--- src/rtl/uart_tx_scheduler_if.sv ---
// Handshake bundle between the UART transmit scheduler and its neighbours
// (uart_rx echo source, heartbeat source, uart_tx).
interface uart_tx_scheduler_if #(
  parameter int DEPTH = 16
);
  localparam int CW = $clog2(DEPTH) + 1;

  logic          rx_dv;
  logic [7:0]    rx_byte;
  logic          hb_req;
  logic [7:0]    hb_byte;
  logic          tx_dv;
  logic [7:0]    tx_byte;
  logic          tx_active;
  logic          tx_done;
  logic [CW-1:0] fifo_count;
  logic          overflow;
  logic          busy;

  modport master (
    input  rx_dv, rx_byte, hb_req, hb_byte, tx_active, tx_done,
    output tx_dv, tx_byte, fifo_count, overflow, busy
  );

  modport slave (
    output rx_dv, rx_byte, hb_req, hb_byte, tx_active, tx_done,
    input  tx_dv, tx_byte, fifo_count, overflow, busy
  );
endinterface

--- src/rtl/uart_tx_scheduler.sv ---
// Shares one uart_tx between the echo FIFO and the heartbeat byte.
// Optional: define UART_TX_SCHED_CRLF_EN to follow each echoed CR with an LF.
//
// state | meaning
// SYNC  | after reset, wait for uart_tx to finish any frame in flight
// IDLE  | arbitrate between echo FIFO and pending heartbeat
// SEND  | tx_dv pulse for the granted byte
// WAIT  | hold tx_byte until tx_done
// GAP   | one cycle for uart_tx to settle back to idle
module uart_tx_scheduler #(
  parameter int DEPTH   = 16,
  parameter int HB_FAIR = 1
) (
  input logic                 hwclk,
  input logic                 rst,
  uart_tx_scheduler_if.master bus
);
  localparam int AW = (DEPTH > 1) ? $clog2(DEPTH) : 1;
  localparam int CW = $clog2(DEPTH) + 1;

  typedef enum logic [2:0] {SYNC, IDLE, SEND, WAIT, GAP} state_t;

  state_t        state, state_nxt;
  logic [7:0]    mem [DEPTH];
  logic [AW-1:0] wr_ptr, rd_ptr;
  logic [CW-1:0] count;
  logic [7:0]    tx_byte_q;
  logic          ovf_q;
  logic          hb_pend;
  logic          rr_echo;
  logic          grant_echo, grant_hb;
  logic          push, pop, fifo_nempty;
`ifdef UART_TX_SCHED_CRLF_EN
  logic          cr_pend;
  logic          lf_ins;
`endif

  assign fifo_nempty = (count != '0);
  assign pop         = grant_echo;
  assign push        = bus.rx_dv && ((count < CW'(DEPTH)) || pop);

  always_ff @(posedge hwclk) begin
    if (rst) state <= SYNC;
    else     state <= state_nxt;
  end

  always_comb begin
    state_nxt  = state;
    grant_echo = 1'b0;
    grant_hb   = 1'b0;
`ifdef UART_TX_SCHED_CRLF_EN
    lf_ins     = 1'b0;
`endif
    case (state)
      SYNC: if (!bus.tx_active) state_nxt = IDLE;
      IDLE: begin
        if (fifo_nempty && hb_pend) begin
          // Round-robin tie break; rr_echo names the side that wins the next tie.
          if ((HB_FAIR != 0) && rr_echo) grant_echo = 1'b1;
          else                           grant_hb   = 1'b1;
        end else if (fifo_nempty) begin
          grant_echo = 1'b1;
        end else if (hb_pend) begin
          grant_hb = 1'b1;
        end
        if (grant_echo || grant_hb) state_nxt = SEND;
      end
      SEND: state_nxt = WAIT;
      WAIT: if (bus.tx_done) state_nxt = GAP;
      GAP: begin
`ifdef UART_TX_SCHED_CRLF_EN
        if (cr_pend) begin
          lf_ins    = 1'b1;
          state_nxt = SEND;
        end else begin
          state_nxt = IDLE;
        end
`else
        state_nxt = IDLE;
`endif
      end
      default: state_nxt = SYNC;
    endcase
  end

  always_ff @(posedge hwclk) begin
    if (push) mem[wr_ptr] <= bus.rx_byte;
  end

  always_ff @(posedge hwclk) begin
    if (rst) begin
      wr_ptr    <= '0;
      rd_ptr    <= '0;
      count     <= '0;
      ovf_q     <= 1'b0;
      hb_pend   <= 1'b0;
      rr_echo   <= 1'b1;
      tx_byte_q <= 8'h00;
`ifdef UART_TX_SCHED_CRLF_EN
      cr_pend   <= 1'b0;
`endif
    end else begin
      if (push) wr_ptr <= wr_ptr + AW'(1);
      if (pop)  rd_ptr <= rd_ptr + AW'(1);
      count <= count + CW'(push) - CW'(pop);
      if (bus.rx_dv && !push) ovf_q <= 1'b1;
      // A request landing on the grant cycle re-arms the flag.
      hb_pend <= bus.hb_req || (hb_pend && !grant_hb);
      if (grant_echo) begin
        tx_byte_q <= mem[rd_ptr];
        rr_echo   <= 1'b0;
      end
      if (grant_hb) begin
        tx_byte_q <= bus.hb_byte;
        rr_echo   <= 1'b1;
      end
`ifdef UART_TX_SCHED_CRLF_EN
      if (grant_echo) cr_pend <= (mem[rd_ptr] == 8'h0D);
      if (grant_hb)   cr_pend <= 1'b0;
      if (lf_ins) begin
        tx_byte_q <= 8'h0A;
        cr_pend   <= 1'b0;
      end
`endif
    end
  end

  assign bus.tx_dv      = (state == SEND) && !rst;
  assign bus.tx_byte    = tx_byte_q;
  assign bus.fifo_count = count;
  assign bus.overflow   = ovf_q;
  assign bus.busy       = (state != IDLE);
endmodule

--- src/flat_wrapper.sv ---
// flat-port wrapper written by rule: the top's interface ports become plain ports
module uart_tx_scheduler_flat 
#(
  parameter int DEPTH   = 16,
  parameter int HB_FAIR = 1
)
  (hwclk, rst, bus_rx_dv, bus_rx_byte, bus_hb_req, bus_hb_byte, bus_tx_active, bus_tx_done, bus_tx_dv, bus_tx_byte, bus_fifo_count, bus_overflow, bus_busy);
  uart_tx_scheduler_if #(.DEPTH(DEPTH)) bus_i ();
  input logic hwclk;
  input logic rst;
  input wire logic [$bits(bus_i.rx_dv)-1:0] bus_rx_dv;
  input wire logic [$bits(bus_i.rx_byte)-1:0] bus_rx_byte;
  input wire logic [$bits(bus_i.hb_req)-1:0] bus_hb_req;
  input wire logic [$bits(bus_i.hb_byte)-1:0] bus_hb_byte;
  input wire logic [$bits(bus_i.tx_active)-1:0] bus_tx_active;
  input wire logic [$bits(bus_i.tx_done)-1:0] bus_tx_done;
  output wire logic [$bits(bus_i.tx_dv)-1:0] bus_tx_dv;
  output wire logic [$bits(bus_i.tx_byte)-1:0] bus_tx_byte;
  output wire logic [$bits(bus_i.fifo_count)-1:0] bus_fifo_count;
  output wire logic [$bits(bus_i.overflow)-1:0] bus_overflow;
  output wire logic [$bits(bus_i.busy)-1:0] bus_busy;
  assign bus_i.rx_dv = bus_rx_dv;
  assign bus_i.rx_byte = bus_rx_byte;
  assign bus_i.hb_req = bus_hb_req;
  assign bus_i.hb_byte = bus_hb_byte;
  assign bus_i.tx_active = bus_tx_active;
  assign bus_i.tx_done = bus_tx_done;
  assign bus_tx_dv = bus_i.tx_dv;
  assign bus_tx_byte = bus_i.tx_byte;
  assign bus_fifo_count = bus_i.fifo_count;
  assign bus_overflow = bus_i.overflow;
  assign bus_busy = bus_i.busy;
  uart_tx_scheduler #(.DEPTH(DEPTH), .HB_FAIR(HB_FAIR)) u_core (.hwclk(hwclk), .rst(rst), .bus(bus_i));
endmodule
--- config.mk ---
export PLATFORM = asap7
export DESIGN_NAME = uart_tx_scheduler_flat
export DESIGN_NICKNAME = d
export VERILOG_FILES = /design/src/rtl/uart_tx_scheduler_if.sv /design/src/rtl/uart_tx_scheduler.sv /design/src/flat_wrapper.sv
export SDC_FILE = /design/constraint.sdc
export NUM_CORES = 1
export LEC_CHECK = 0
export ABC_AREA = 1
export BUFFER_PORTS_ARGS = -buffer_cell BUFx3_ASAP7_75t_R
export CAP_MARGIN = 0
export CORE_MARGIN = 1.5
export CORE_UTILIZATION = 35
export CORNER = WC
export DETAILED_ROUTE_END_ITERATION = 16
export PLACE_DENSITY = 0.59
export SLEW_MARGIN = 20
export SYNTH_ARGS = -nofsm -noshare
export SYNTH_HDL_FRONTEND = slang
export SYNTH_SLANG_ARGS = --single-unit
--- constraint.sdc ---
# times in ps, capacitances in fF
create_clock -name hwclk -period 1740 [get_ports hwclk]
set_input_delay 87 -clock hwclk [delete_from_list [all_inputs] [get_ports hwclk]]
set_output_delay 87 -clock hwclk [all_outputs]
set_load 2 [all_outputs]
# Word level (Yosys, flattened, before mapping)
# Memories as Yosys holds them, arrays and structs flattened. A register that Yosys moved wholly into a read port is not among the register bits.
# Index checks and enable logic that the tools add are counted.
dict set report totals {
  mem_bits_rw 128
  word_cells 59
  reg_bits 27
  output_inout_bits 16
  n_memories 1
  input_bits 22
}
dict set report classes {
  eq_ne 8
  mux 21
  n_reduce_logical 16
  order_cmp 1
  add_sub_neg 4
}
# memory words width rd rd_clocked_by_memory_dff wr line_no
set memory_table {}
lappend memory_table {u_core.mem 16 8 1 1 1 uart_tx_scheduler.sv:24} ;# logic [7:0] mem [DEPTH];
# op n
set op_table {}
lappend op_table {{$mux 8} 2}
lappend op_table {{$pmux 3 s5} 1}
lappend op_table {{$mux 1} 13}
lappend op_table {{$mux 3} 3}
lappend op_table {{$add 4x1->4 const B} 2}
lappend op_table {{$mux 4} 2}
lappend op_table {{$eq 3x2->1 const B} 2}
lappend op_table {{$add 5x1->5} 1}
lappend op_table {{$logic_and 1x1->1} 5}
lappend op_table {{$lt 5x5->1 const B} 1}
lappend op_table {{$reduce_bool 5->1} 1}
lappend op_table {{$sub 5x1->5} 1}
lappend op_table {{$ne 2x2->1 const B} 2}
lappend op_table {{$eq 3x1->1 const B} 1}
lappend op_table {{$eq 3x3->1 const B} 1}
lappend op_table {{$logic_not 1->1} 3}
lappend op_table {{$logic_not 3->1} 1}
lappend op_table {{$logic_or 1x1->1} 3}
lappend op_table {{$ne 3x1->1 const B} 1}
lappend op_table {{$reduce_and 3->1} 1}
lappend op_table {{$ne 2x1->1 const B} 1}
lappend op_table {{$reduce_bool 2->1} 1}
lappend op_table {{$reduce_or 2->1} 1}

# Logic depth before layout (Yosys ltp)
# Gate-level depths: netlist of run 1.
dict set report depth {
  ltp_word 9
  mapped_depth 13
  mapped_depth_nobuf 12
}

# Worst setup path after synthesis of run 1
# OpenSTA, ideal clock, no wires.
dict set report synth_path {
  kind {reg2reg}
  startpoint {register u_core.state[0]}
  endpoint {register u_core.count[4] (netlist: u_core.bus.fifo_count[4])}
  path_slack_ps 1124.6
  t_arrival_ps 607.0
  n_path_buf 1
  setup_time_ps 8.5
  stages_incl_launch_ff 14
  t_required_ps 1731.5
  period_less_slack_ps 615.4
  cell_sequence {DFFHQNx1 INVx1 NAND3x2 NOR2x1 NAND2x1 NOR2x1 OA21x2 INVx1 FAx1 NOR2x1 INVx1 AO21x1 OA211x2 BUFx2}
}
dict set report synth_between {
  elab_chain_len 6
}
# element line_no
set synth_lines {}
lappend synth_lines {{start, declared} uart_tx_scheduler.sv:23} ;# state_t state, state_nxt;
lappend synth_lines {{start signal, assigned} uart_tx_scheduler.sv:44} ;# else state <= state_nxt;
lappend synth_lines {{$eq 3x1->1 *} uart_tx_scheduler.sv:54} ;# case (state)
lappend synth_lines {{$mux 1 *} uart_tx_scheduler.sv:54}
lappend synth_lines {{$logic_or 1x1->1} uart_tx_scheduler.sv:40} ;# assign push = bus.rx_dv && ((count < CW'(DEPTH)) || pop);
lappend synth_lines {{$logic_and 1x1->1} uart_tx_scheduler.sv:40}
lappend synth_lines {{$add 5x1->5} uart_tx_scheduler.sv:105} ;# count <= count + CW'(push) - CW'(pop);
lappend synth_lines {{$sub 5x1->5 *} uart_tx_scheduler.sv:105}
lappend synth_lines {{end signal, assigned} uart_tx_scheduler.sv:105}
lappend synth_lines {{end, declared} uart_tx_scheduler.sv:26} ;# logic [CW-1:0] count;
# Mark *: on every way between the ends. The rest lies on a longest branch, timed or not.
# A chain may end at the register's enable or synchronous reset.

# Worst setup path in the final report of run 1
dict set report layout_path {
  startpoint {register u_core.state[0]}
  endpoint {memory u_core.mem[0][0]}
}
dict set report layout_between {
  elab_chain_len 6
}
# element line_no
set layout_lines {}
lappend layout_lines {{$eq 3x1->1} uart_tx_scheduler.sv:54}
lappend layout_lines {{$mux 1} uart_tx_scheduler.sv:54}
lappend layout_lines {{$logic_or 1x1->1} uart_tx_scheduler.sv:40}
lappend layout_lines {{$logic_and 1x1->1} uart_tx_scheduler.sv:40}
lappend layout_lines {{$mux 1} uart_tx_scheduler.sv:87} ;# if (push) mem[wr_ptr] <= bus.rx_byte;
lappend layout_lines {{$mux 1 (implied by the code)} uart_tx_scheduler.sv:87}
lappend layout_lines {{end, declared} uart_tx_scheduler.sv:24}
# No other way between the ends.

==> metrics.cfg, run 1 <==
[detailed_routing]
wl_per_cell_um = 2.218
drc = 0
num_vias = 8700
drtPass1Iterations = 3
dr_wl_m3_um = 1385
ant_nets = 0
wl_m4_um = 128
avgViaCountPerCell = 7.039
m2_length_um = 1175
drt-total-wl_um = 2741
drtIter0Drc = 183

[sta]
finalHoldViolations = 0
fin_crit_sh = 0.3796
tightest_slew_ps = 226.6
worst_slack_ps = 1080
max_freq_ghz = 1.514
slew_headroom = 0.2918
min_period_ps = 660.5
setup_viol = 0
skew_ps = 9.978
hold-worst-slack_ps = 7.318
slew_violations = 0
rsz0062_at_grt = no
fin_tns_setup_ps = 0

[grt]
grt-ovfl-total = 0
grt_pass1_wl_um = 4281
grt_pass1_vias = 7949
grt_use_total = 0.06620
grt_max_degree = 60

[clocking]
cts_sinks = 159
postCtsSetupRepairBufs = 0
cts_htree_levels = 4
ctsResizeCount = 0
clk_pin_slew_ps = 29
cts_tree = done
cts_hold_buf = 0
cts_buffer_depth = 2
worstSkewPairLatency_ps = 129
root_buffer = BUFx4
cts_buffers = 17

[synth]
netlist_area_um2 = 136.9
seq_area_frac_synth = 0.3387
synth.distinct_cells = 34
synthArstFlopShare = 0
synth-xor-area-share = 0.001172
synth.net_count = 1110
ys.flop_type = DFFHQNx1
synth_comb_area_leader = compound AO/OA/AOI/OAI gates
syn_inst = 1087
synth-simple-area-share = 0.2294
syn_area_per_cell_um2 = 0.1259
synth_adder_area_share = 0.001491
synth-compound-area-share = 0.3188
yosysWarnings = 1
ys_ff_latch = 159

[final_layout]
layout_common_cells = 299 x OAI21x1, 171 x INVx1, 156 x DFFHQNx1
antenna_cells = 0
drive_gt1_frac = 0.1557
fin_area_um2 = 145.3
areaGrowthSynthToFinish_pct = 6.146
fillCellCount = 1838
final_common_cell = OAI21x1
layout.nets = 1102

[place]
placed_area_um2 = 139.2
dp_hpwl_um = 1901
io_buffers = 37
dp_slack_ps = 1096
globalplace.congestion = 0.5412

[run_status]
status = completed

[worst_setup_path]
crit_required_ps = 1852
path_class = flop to flop
cp_data_arrival_time_ps = 772
cp-start-kind = flop
end_kind = flop
critPathMaxFanout = 21

[floorplanning]
start_util = 0.3572
die-area_um2 = 518.7
die_w_um = 22.78
ioPinCount = 38
core_um2 = 383.2
die_h_um = 22.78
num_rows = 72

[power_and_ir_drop]
total_power_w = 0.0002667
power.leakage_nw = 1737
peakVddDrop_uv = 539.3
power_density_nw_per_um2 = 1836

[worst_hold_path]
hold_class = input pin to flop

[job]
cap_violations = 0

==> state kept, by name, summed over array words and instances, names as in the netlist, named ones only <==
signal / count
u_core.bus.fifo_count: 5
u_core.hb_pend: 1
u_core.bus.tx_byte: 8
u_core.mem: 128
u_core.wr_ptr: 4
u_core.bus.overflow: 1
u_core.rr_echo: 1
u_core.state: 3
u_core.rd_ptr: 4
==> layout make-up <==
| type | count | area (µm²) | share of cell area |
|---|---|---|---|
| Tap cell | 144 | 4.199 | 0.02890 |
| Multi-Input combinational cell | 664 | 75.41 | 0.5190 |
| Clock buffer | 23 | 4.651 | 0.03201 |
| Inverter | 180 | 8.077 | 0.05559 |
| Sequential cell | 159 | 46.44 | 0.3196 |
| Timing Repair Buffer | 57 | 5.088 | 0.03502 |
| Clock inverter | 9 | 1.429 | 0.009834 |
==> critical path: stages (launching register included) <==
cell      delay (ps)
DFFHQNx1         105
INVx1             40
NAND3x2           44
OAI21x1           41
NAND2x1           50
INVx2             44
NAND2x2           72
BUFx2            119
OR2x2             91
OAI21x1           24
==> cells by family after synthesis <==
| logic type | count (synthesis) |
|---|---|
| fa+ha+maj | 1 |
| simple gates | 291 |
| buf+inv | 264 |
| flops | 159 |
| xor+xnor | 1 |
| compound gates | 371 |
==> Yosys cell counts, types with 4 or more instances <==
library cell / n / share of area
BUFx2: 50 / 0.027
NAND2x2: 15 / 0.016
AND3x1: 5 / 0.0032
NOR3x1: 4 / 0.0047
OR2x2: 8 / 0.0051
AOI21x1: 20 / 0.017
OA21x2: 5 / 0.0037
AO21x1: 23 / 0.015
NAND2x1: 65 / 0.042
INVx1: 177 / 0.057
DFFHQNx1: 159 / 0.34
OA211x2: 4 / 0.0034
NAND3x1: 57 / 0.067
AND2x2: 31 / 0.020
BUFx3: 22 / 0.014
AOI211x1: 18 / 0.023
BUFx6f: 7 / 0.0075
OAI21x1: 299 / 0.25
NOR2x1: 95 / 0.061
==> power breakdown <==
group          internal [W]  total (W)  switching, W
Combinational     0.0000290  0.0000766     0.0000464
Clock             0.0000464  0.0000836     0.0000370
Sequential         0.000100   0.000107    0.00000588
Total              0.000176   0.000267     0.0000893
==> final timing paths <==
path,start,end,slack (ps),cells past startpoint
worst min register to register,u_core.mem[13][6]$_DFFE_PP_,u_core.mem[13][6]$_DFFE_PP_,90,3
worst min-delay path,bus_tx_done,u_core.state[1]$_SDFFE_PP0P_,7,3
worst max-delay path,u_core.state[0]$_SDFFE_PP0P_,u_core.mem[0][0]$_DFFE_PP_,1080,9
worst max register to register,u_core.state[0]$_SDFFE_PP0P_,u_core.mem[0][0]$_DFFE_PP_,1080,9
==> per-stage QoR <==
stage,std cells,utilization
3_3_place_gp,1199,0.3615
6_report,1236,0.3792
2_1_floorplan,1087,-
4_1_cts,1236,0.3792
5_1_grt,1236,0.3792
3_5_place_dp,1204,0.3633
==> metal layers <==
metal  GRT usage  share of wire  up-vias
M1             -              -     3461
M4       0.01250          0.047       54
M6             0              0        0
M5       0.01442          0.019        0
M2        0.1565           0.43     4894
M7             0              0        -
M3        0.1365           0.51      291
No activity file was read; power rests on OpenSTA's default activity.
==> run 2: changes to the inputs <==
==> constraint.sdc (replaced) <==
# times in ps, capacitances in fF
create_clock -name hwclk -period 670 [get_ports hwclk]
set_input_delay 33.5 -clock hwclk [delete_from_list [all_inputs] [get_ports hwclk]]
set_output_delay 33.5 -clock hwclk [all_outputs]
set_load 2 [all_outputs]
==> metrics.cfg, run 2 (synthesis results as in run 1) <==
[final_layout]
top_register = u_core.mem
final_util = 0.3889  ; +0.009665
final_common_cell = OAI21x1
largest_reg_flops = 128  ; unchanged
layout.nets = 1150  ; +4.4%
areaGrowthSynthToFinish_pct = 8.852
fin_area_um2 = 149.0  ; +2.5%
drive_gt1_frac = 0.1912  ; +0.03555
antenna_cells = 0  ; unchanged
layout_common_cells = 299 x OAI21x1, 171 x INVx1, 156 x DFFHQNx1

[sta]
max_freq_ghz = 1.692  ; +12%
min_period_ps = 591.1  ; -69.32 ps
hold-worst-slack_ps = 7.104  ; -0.2134 ps
tightest_slew_ps = 229.1  ; +2.437 ps
slew_headroom = 0.2842  ; -0.007616
finalHoldViolations = 0  ; unchanged
setup_viol = 0  ; unchanged
slew_violations = 0  ; unchanged
fin_tns_setup_ps = 0  ; unchanged
skew_ps = 10.67  ; +0.6896 ps
fin_crit_sh = 0.8823  ; +0.5027
worst_slack_ps = 78.86  ; -1001 ps
rsz0062_at_grt = no

[grt]
grt_pass1_wl_um = 4525  ; +5.7%
grt_max_degree = 81  ; +35%
grt_pass1_vias = 8206  ; +3.2%
grt-ovfl-total = 0  ; unchanged
grt_use_total = 0.06990  ; +0.003694

[place]
globalplace.congestion = 0.5508  ; +1.8%
dp_slack_ps = 80.35  ; -1016 ps
io_buffers = 37  ; unchanged
dp_hpwl_um = 1877  ; -1.3%
placed_area_um2 = 139.9  ; +0.49%

[detailed_routing]
drt-total-wl_um = 2892  ; +5.5%
ant_nets = 0  ; unchanged
drtIter0Drc = 115  ; -37%
avgViaCountPerCell = 7.006  ; -0.46%
num_vias = 8996  ; +3.4%
wl_per_cell_um = 2.252  ; +1.6%
dr_wl_m3_um = 1466  ; +5.8%
wl_m4_um = 149  ; +16%
drc = 0  ; unchanged
m2_length_um = 1217  ; +3.6%
drtPass1Iterations = 3  ; unchanged

[power_and_ir_drop]
power_density_nw_per_um2 = 4674  ; +150%
peakVddDrop_uv = 2341  ; +330%
power.leakage_nw = 1790  ; +3.0%

[clocking]
root_buffer = BUFx4
cts_buffers = 17  ; unchanged
clk_pin_slew_ps = 25  ; -4 ps
worstSkewPairLatency_ps = 128  ; about the same
postCtsSetupRepairBufs = 0  ; unchanged
cts_sinks = 159  ; unchanged
cts_htree_levels = 4  ; unchanged
cts_tree = done
cts_buffer_depth = 2  ; unchanged
ctsResizeCount = 0  ; unchanged

[worst_setup_path]
critPathMaxFanout = 7  ; -67%
cp_data_arrival_time_ps = 694  ; -78 ps
reg2reg_depth = 12  ; +3
crit_required_ps = 773  ; -1079 ps
worst-path-stages = 12  ; +3
path_cells = INVx1 -> NAND3x2 -> OAI21x1 -> NAND2x1 -> INVx2 -> OA21x2 -> INVx1 -> FAx1 -> NOR2x1 -> INVx1 -> AO21x1 -> OA211x2
reg2reg_slack_ps = 79  ; -1001 ps
worstReg2RegStart = u_core.state[0]$_SDFFE_PP0P_
crit_family = compound AO/OA/AOI/OAI gates
cp.buffers_inverters = 4  ; +1
r2r-end = u_core.bus.fifo_count[4]$_SDFF_PP0_
endpoint = u_core.bus.fifo_count[4]$_SDFF_PP0_
cp_slowest_cell = DFFHQNx1
cpPeakStageDelay_ps = 104  ; -15 ps
startpoint = u_core.state[0]$_SDFFE_PP0P_
path_common_cell = INVx1
cp-start-kind = flop
end_kind = flop
path_class = flop to flop

[floorplanning]
die_w_um = 22.78  ; unchanged
die_h_um = 22.78  ; unchanged
start_util = 0.3572  ; unchanged
die-area_um2 = 518.7  ; unchanged
ioPinCount = 38  ; unchanged
num_rows = 72  ; unchanged
core_um2 = 383.2  ; unchanged

[worst_hold_path]
holdPathStages = 4  ; +1
hold_class = input pin to flop

[run_status]
status = completed

[job]
cap_violations = 0  ; unchanged

==> run 2: changes by cell type in the layout (fill, tap and decap cells not counted), moves of 2 or more <==
cell    previous run  this run
BUFx4f             3         0
INVx6              5         3
INVx3              2         5
BUFx5              1         5
BUFx3             38        41
BUFx2             13        55
BUFx10            19        17
==> run 2: power breakdown <==
group / total, W / switching, W / internal (W)
Clock: 0.000216 / 0.0000965 / 0.000120
Combinational: 0.000208 / 0.000126 / 0.0000806
Sequential: 0.000272 / 0.0000114 / 0.000261
==> run 2: worst min-delay path by stage <==
| stage | start | end | slack, ps |
|---|---|---|---|
| 2_1_floorplan | bus_tx_done | u_core.state[1]$_SDFFE_PP0P_ | 66 |
| 3_3_place_gp | u_core.mem[13][6]$_DFFE_PP_ | u_core.mem[13][6]$_DFFE_PP_ | 90 |
| 3_5_place_dp | u_core.mem[10][0]$_DFFE_PP_ | u_core.mem[10][0]$_DFFE_PP_ | 90 |
| 4_1_cts | bus_rx_dv | u_core.mem[15][3]$_DFFE_PP_ | 3 |
| 5_1_grt | bus_tx_active | u_core.state[0]$_SDFFE_PP0P_ | 2 |
| 6_report | bus_tx_active | u_core.state[0]$_SDFFE_PP0P_ | 7 |
==> run 2: cell type report <==
cell class	instances	area, µm²
inverter	180	8.077
clock buffer	21	4.520
tap	144	4.199
fill	1859	234.2
multi-input combinational	664	75.41
timing repair buffer	105	8.835
sequential	159	46.44
clock inverter	11	1.516
==> run 2: repair_timing <==
item                                   in CTS  in global routing
endpoints found under the hold margin      84                  0
setup endpoints to repair                   0                  0
hold buffers                               42                  0
==> run 2: tightest hold or removal path, cell delays in order <==
cell	delay [ps]
BUFx3	21
AND4x1	24
INVx1	14
OA211x2	35
==> run 2: metrics by stage <==
stage	power, W	std cells
5_1_grt	0.0007185	1284
4_1_cts	0.0006997	1284
6_report	0.0006964	1284
3_3_place_gp	0.0004829	1208
2_1_floorplan	0.0004541	1087
3_5_place_dp	0.0004857	1210
==> run 2: metal layers <==
layer	GRT usage	share of wire
M7	0	0
M2	0.1652	0.42
M5	0.01520	0.020
M6	0	0
M3	0.1458	0.51
M4	0.01099	0.052
